[src/rtl/id_pkg.sv]
// id_pkg: shared constants and bundles for the MIPS decode stage.
// Holds opcodes, ALUOp and pc_src encodings, and the control bundle type.
package id_pkg;

  localparam logic [5:0] OP_RTYPE = 6'b000000;
  localparam logic [5:0] OP_ADDI  = 6'b001000;
  localparam logic [5:0] OP_LW    = 6'b100011;
  localparam logic [5:0] OP_SW    = 6'b101011;
  localparam logic [5:0] OP_BEQ   = 6'b000100;
  localparam logic [5:0] OP_J     = 6'b000010;

  localparam logic [1:0] ALUOP_ADD   = 2'b00;
  localparam logic [1:0] ALUOP_SUB   = 2'b01;
  localparam logic [1:0] ALUOP_FUNCT = 2'b10;

  localparam logic [1:0] PCSRC_SEQ = 2'b00;
  localparam logic [1:0] PCSRC_BR  = 2'b01;
  localparam logic [1:0] PCSRC_J   = 2'b10;

  typedef struct packed {
    logic       regwrite;
    logic       memtoreg;
    logic       memread;
    logic       memwrite;
    logic       regdst;
    logic       alusrc;
    logic [1:0] aluop;
    logic       branch;
    logic       jump;
  } ctrl_t;

  typedef struct packed {
    logic [31:0] pc4;
    logic [31:0] instr;
  } if_id_t;

endpackage

[src/rtl/id_stage_reg_file.sv]
// reg_file: 32x32 register file, two read ports, one write port.
// Ports: clk/rst (sync, active-high), we/waddr/wdata, raddr_a/b -> rdata_a/b.
module reg_file
  import id_pkg::*;
(
  input  logic        clk,
  input  logic        rst,
  input  logic        we,
  input  logic [4:0]  waddr,
  input  logic [31:0] wdata,
  input  logic [4:0]  raddr_a,
  input  logic [4:0]  raddr_b,
  output logic [31:0] rdata_a,
  output logic [31:0] rdata_b
);

  logic [31:0] regs [32];
  logic        wr_en;

  assign wr_en = we && (waddr != 5'd0);

  always_ff @(posedge clk) begin
    if (rst) begin
      for (int i = 0; i < 32; i++) begin
        regs[i] <= '0;
      end
    end else if (wr_en) begin
      regs[waddr] <= wdata;
    end
  end

  // Write-through lets ID see a value retiring in WB this same cycle.
  always_comb begin
    rdata_a = regs[raddr_a];
    rdata_b = regs[raddr_b];
    if (wr_en && waddr == raddr_a) rdata_a = wdata;
    if (wr_en && waddr == raddr_b) rdata_b = wdata;
    if (raddr_a == 5'd0) rdata_a = '0;
    if (raddr_b == 5'd0) rdata_b = '0;
  end

endmodule

[src/rtl/id_stage.sv]
// id_stage: IF/ID register, register file, control decode, load-use
// hazard and branch/jump resolution; outputs feed ID/EX and steer fetch.
module id_stage
  import id_pkg::*;
(
  input  logic        clk_i,
  input  logic        rst_i,
  input  logic [31:0] if_pc4_i,
  input  logic [31:0] if_instr_i,
  input  logic        ex_memread_i,
  input  logic [4:0]  ex_rtaddr_i,
  input  logic        wb_regwrite_i,
  input  logic [4:0]  wb_rdaddr_i,
  input  logic [31:0] wb_data_i,
  output logic        pc_write_o,
  output logic [1:0]  pc_src_o,
  output logic [31:0] branch_target_o,
  output logic [31:0] jump_target_o,
  output logic        regwrite_o,
  output logic        memtoreg_o,
  output logic        memread_o,
  output logic        memwrite_o,
  output logic        regdst_o,
  output logic        alusrc_o,
  output logic [1:0]  aluop_o,
  output logic [31:0] addr_o,
  output logic [31:0] rsdata_o,
  output logic [31:0] rtdata_o,
  output logic [31:0] sign_extend_o,
  output logic [4:0]  rsaddr_o,
  output logic [4:0]  rtaddr_o,
  output logic [4:0]  rdaddr_o
);

  if_id_t ifid;
  ctrl_t  ctrl;
  ctrl_t  ctrl_q;
  logic   stall;
  logic   taken;
  logic   flush;
  logic [5:0] op;

  assign op       = ifid.instr[31:26];
  assign rsaddr_o = ifid.instr[25:21];
  assign rtaddr_o = ifid.instr[20:16];
  assign rdaddr_o = ifid.instr[15:11];
  assign addr_o   = ifid.pc4;

  always_ff @(posedge clk_i) begin
    if (rst_i) begin
      ifid <= '0;
    end else if (flush) begin
      ifid <= '0;
    end else if (!stall) begin
      ifid <= '{pc4: if_pc4_i, instr: if_instr_i};
    end
  end

  reg_file u_rf (
    .clk     (clk_i),
    .rst     (rst_i),
    .we      (wb_regwrite_i),
    .waddr   (wb_rdaddr_i),
    .wdata   (wb_data_i),
    .raddr_a (rsaddr_o),
    .raddr_b (rtaddr_o),
    .rdata_a (rsdata_o),
    .rdata_b (rtdata_o)
  );

  // The all-zero word is the pipeline nop: it decodes to no control,
  // so reset and flush bubbles drive zeros into ID/EX.
  always_comb begin
    ctrl = '0;
    unique case (1'b1)
      (op == OP_RTYPE && ifid.instr != '0): begin
        ctrl.regwrite = 1'b1;
        ctrl.regdst   = 1'b1;
        ctrl.aluop    = ALUOP_FUNCT;
      end
      (op == OP_ADDI): begin
        ctrl.regwrite = 1'b1;
        ctrl.alusrc   = 1'b1;
        ctrl.aluop    = ALUOP_ADD;
      end
      (op == OP_LW): begin
        ctrl.regwrite = 1'b1;
        ctrl.memtoreg = 1'b1;
        ctrl.memread  = 1'b1;
        ctrl.alusrc   = 1'b1;
        ctrl.aluop    = ALUOP_ADD;
      end
      (op == OP_SW): begin
        ctrl.memwrite = 1'b1;
        ctrl.alusrc   = 1'b1;
        ctrl.aluop    = ALUOP_ADD;
      end
      (op == OP_BEQ): begin
        ctrl.aluop  = ALUOP_SUB;
        ctrl.branch = 1'b1;
      end
      (op == OP_J): begin
        ctrl.jump = 1'b1;
      end
      default: ctrl = '0;
    endcase
  end

  assign stall = ex_memread_i
              && (ex_rtaddr_i != 5'd0)
              && ((ex_rtaddr_i == rsaddr_o)
               || (ex_rtaddr_i == rtaddr_o))
              && !ctrl.jump;

  assign taken = ctrl.branch && (rsdata_o == rtdata_o);
  assign flush = (taken || ctrl.jump) && !stall;

  assign ctrl_q = stall ? ctrl_t'('0) : ctrl;

  assign regwrite_o = ctrl_q.regwrite;
  assign memtoreg_o = ctrl_q.memtoreg;
  assign memread_o  = ctrl_q.memread;
  assign memwrite_o = ctrl_q.memwrite;
  assign regdst_o   = ctrl_q.regdst;
  assign alusrc_o   = ctrl_q.alusrc;
  assign aluop_o    = ctrl_q.aluop;

  assign pc_write_o = !stall;

  // A stalled branch/jump is simply re-evaluated on the next cycle.
  always_comb begin
    pc_src_o = PCSRC_SEQ;
    if (!stall) begin
      if (ctrl.jump)  pc_src_o = PCSRC_J;
      else if (taken) pc_src_o = PCSRC_BR;
    end
  end

  assign sign_extend_o   = {{16{ifid.instr[15]}}, ifid.instr[15:0]};
  assign branch_target_o = ifid.pc4 + {sign_extend_o[29:0], 2'b00};
  assign jump_target_o   = {ifid.pc4[31:28], ifid.instr[25:0], 2'b00};

endmodule

[config.mk]
export PLATFORM = asap7
export DESIGN_NAME = id_stage
export DESIGN_NICKNAME = d
export VERILOG_FILES = /design/src/rtl/id_pkg.sv /design/src/rtl/id_stage_reg_file.sv /design/src/rtl/id_stage.sv
export SDC_FILE = /design/constraint.sdc
export NUM_CORES = 2
export LEC_CHECK = 0
export ABC_AREA = 1
export BUFFER_PORTS_ARGS = -buffer_cell BUFx2_ASAP7_75t_R
export CORE_ASPECT_RATIO = 1.4
export CORE_MARGIN = 1
export CORE_UTILIZATION = 50
export CORNER = TC
export CTS_CLUSTER_SIZE = 8
export DETAILED_ROUTE_END_ITERATION = 8
export PLACE_DENSITY = 0.81
export SYNTH_ARGS = -nofsm -noshare
export SYNTH_HDL_FRONTEND = slang
export SYNTH_SLANG_ARGS = --single-unit
[constraint.sdc]
# times in ps, capacitances in fF
create_clock -name clk_i -period 540 [get_ports clk_i]
set_input_delay 27 -clock clk_i [delete_from_list [all_inputs] [get_ports clk_i]]
set_output_delay 27 -clock clk_i [all_outputs]
set_load 0.5 [all_outputs]
==> results.txt <==
Antenna diodes: 0
CORE AREA: 2090 um^2
M4 routed WL: 7460 um
Post-synth ARST share: 0%
Detailed Route WL: 36900 um
die area: 2290 um^2
synth unique cells: 43
Starting Density: 50.3%
final std cell area, no fill: 1200 um^2
max-cap violation count: 0
minimum clock period: 677 ps
share of cells above drive strength 1: 24.8%
CTS tree: done
crit path capture type: output port
Yosys warning count: 1
Slew Limit Headroom: -13.9%
Port Buffer Count: 325
GR Util All Layers: 18.6%
period utilization: 125%
cell count after synthesis: 9082
Slew @ Worst Pin: 365 ps
first-pass GRT wire length: 51700 um
Reg clk slew, reported paths: 11 ps
Power, Total: 8.51 mW
most frequent cells in the layout: 1275 x INVx1, 1055 x DFFHQNx1, 995 x AOI21x1
fmax: 1480 MHz
WL M2: 8390 um
Final Hold Fails: 0
Vias per Instance: 9.17
ys flop type: DFFHQNx1
Final WS setup: -137 ps
post-route setup TNS: -4972 ps
HP Start: if_instr_i[17]
failing checks: slew limit, setup timing
first-pass iteration count of the detailed router: 5
worst skew pair latency: 128 ps
Post-Syn Area per Cell: 0.116 um^2
worst-path maximum fanout: 12
Slew Limit Fails: 74
HPWL after detailed placement: 21600 um
clk buf depth: 4
pin count of the biggest net entering global routing: 121
# DRC: 0
initial DRC count: 2243
most common cell after layout, fill and taps aside: INVx1
clk root buf: BUFx16f
CP Launch Type: flip-flop
Cell Area, Synth: 1050 um^2
clk sinks: 1066
DP Area: 1070 um^2
total CTS buffers: 159
outcome: finished with violations
critical path class: reg -> out
R2R Setup Slk: -75 ps
RSZ-0062 raised after global routing: true
remaining antenna violation count: 0
sequential cell area fraction in the yosys report: 29.6%
nets@finish: 9755
Hold Path Class: in -> reg
vias in the first global route: 83600
post-synthesis register bit count: 1066
DR vias: 93300
cell leakage power: 1130 nW
critical path data required time: 513 ps
power per cell area: 7090 nW/um^2
Chip Height: 56.2 um
num rows: 200
WL per Instance: 3.63 um
clock skew: 16.5 ps
H-tree level count: 4
gpl congestion: 0.622
maximum VDD drop: 4.19 mV
gr ovfl total: 0
synthesis-to-layout area growth: 14.4%
endpoints failing setup: 78
filler cell count: 8689
I/O pin count: 328
chip width: 40.7 um
Worst Path Arrival: 650 ps
wire length on M3: 18100 um
## synth_stat cells (2+ instances only)
library cell / n / area, um^2
XNOR2x2: 20 / 3.21
INVx3: 2 / 0.146
AND5x1: 4 / 0.467
XOR2x2: 56 / 8.98
NAND3x1: 10 / 1.60
BUFx5: 20 / 2.33
AOI21x1: 995 / 116
BUFx2: 731 / 53.3
AND2x2: 301 / 26.3
BUFx3: 203 / 17.8
AO22x1: 2 / 0.262
XOR2x1: 6 / 1.05
OAI21x1: 745 / 86.9
AO221x1: 6 / 0.875
OR4x1: 2 / 0.204
AO21x1: 594 / 52.0
DFFHQNx1: 1066 / 311
NOR2x1: 698 / 61.1
INVx1: 1287 / 56.3
AO32x1: 992 / 116
NOR3x1: 5 / 0.802
OAI22x1: 5 / 0.729
BUFx6f: 37 / 5.39
BUFx4: 11 / 1.12
INVx4: 2 / 0.175
OA21x2: 260 / 26.5
NOR3x2: 2 / 0.583
NOR2x2: 61 / 8.89
AND4x1: 4 / 0.408
NAND2x1: 828 / 72.4
BUFx4f: 31 / 3.62
AND3x1: 37 / 3.24
INVx2: 4 / 0.233
BUFx12f: 10 / 2.62
AOI211x1: 37 / 6.47
## per-layer routing
metal / vias up / share of wire, % / GRT usage (%)
M3: 11200 / 49 / 39.1
M4: 1886 / 20 / 7.77
M5: 73 / 7.6 / 8.86
M7: - / 0.17 / 0.255
M2: 48300 / 23 / 34.8
M6: 14 / 0.20 / 0.0803
M1: 31800 / - / -
## worst max-delay path: stages, from the launching register on
cell	delay, ps
DFFHQNx3	83
BUFx12f	31
BUFx12f	20
BUFx12f	20
BUFx4f	36
OAI21x1	19
OAI21x1	14
OAI21x1	17
OAI21x1	14
NOR2x1	15
OAI21x1	13
NAND2x1	25
NAND2x1	28
NAND2x1	19
NOR2x1	15
NAND2x1	20
NOR2x1	21
NAND3x1	25
BUFx3	25
NOR2x2	18
BUFx3	25
## cell families after synthesis
group / synth area share (%)
fa+ha+maj: 0.0194
compound gates: 38.7
xor+xnor: 1.26
simple gates: 16.8
other cells: 0.00417
flops: 29.6
buf+inv: 13.6
## cell type report
type	instances	area [um^2]	share of cell area, %
timing repair inverter	1	0.117	0.00971
tap	501	14.6	1.22
clock buffer	183	70.0	5.83
multi-input combinational	5677	599	49.9
inverter	1295	57.7	4.81
clock inverter	5	1.15	0.0959
tie	2	0.0875	0.00728
sequential	1066	311	25.9
timing repair buffer	1442	147	12.3
## metrics by stage
step,util [%],instances,hold slack (ps),worst slack [ps]
after floorplan,-,9083,37.4,90.6
after global placement,51.3,9442,64.8,-51.5
after detailed placement,51.3,9442,66.2,-57.6
after CTS,57.0,10100,0.601,-122
after global routing,57.5,10200,9.17,-138
final,57.5,10200,14.2,-137
## repair_timing
item / CTS / global route
setup endpoints to repair: 86 / 95
setup buffers: 65 / 58
pin swaps: 49 / 78
gates cloned: 15 / 8
gates resized for setup: 162 / 87
hold buffers: 399 / 0
endpoints found under the hold margin: 1066 / 0
## state kept, by name, indices dropped and copies added, names as in the netlist, named ones only
signal         flops
addr_o            32
ifid               6
jump_target_o     26
u_rf.regs        992
## power by group
group          total, mW  leakage (nW)  switching, mW  internal, mW
clock               4.03           114           1.12          2.92
combinational       2.04           777           1.22         0.816
sequential          2.44           235         0.0338          2.41
## final timing paths
path,endpoint,depth (start not counted)
min reg2reg,u_rf.regs[28][14],2
max reg2reg,jump_target_o[11],23
min,flip-flop,8
max,pc_src_o[0],20
(Power assumes the default switching activity.)
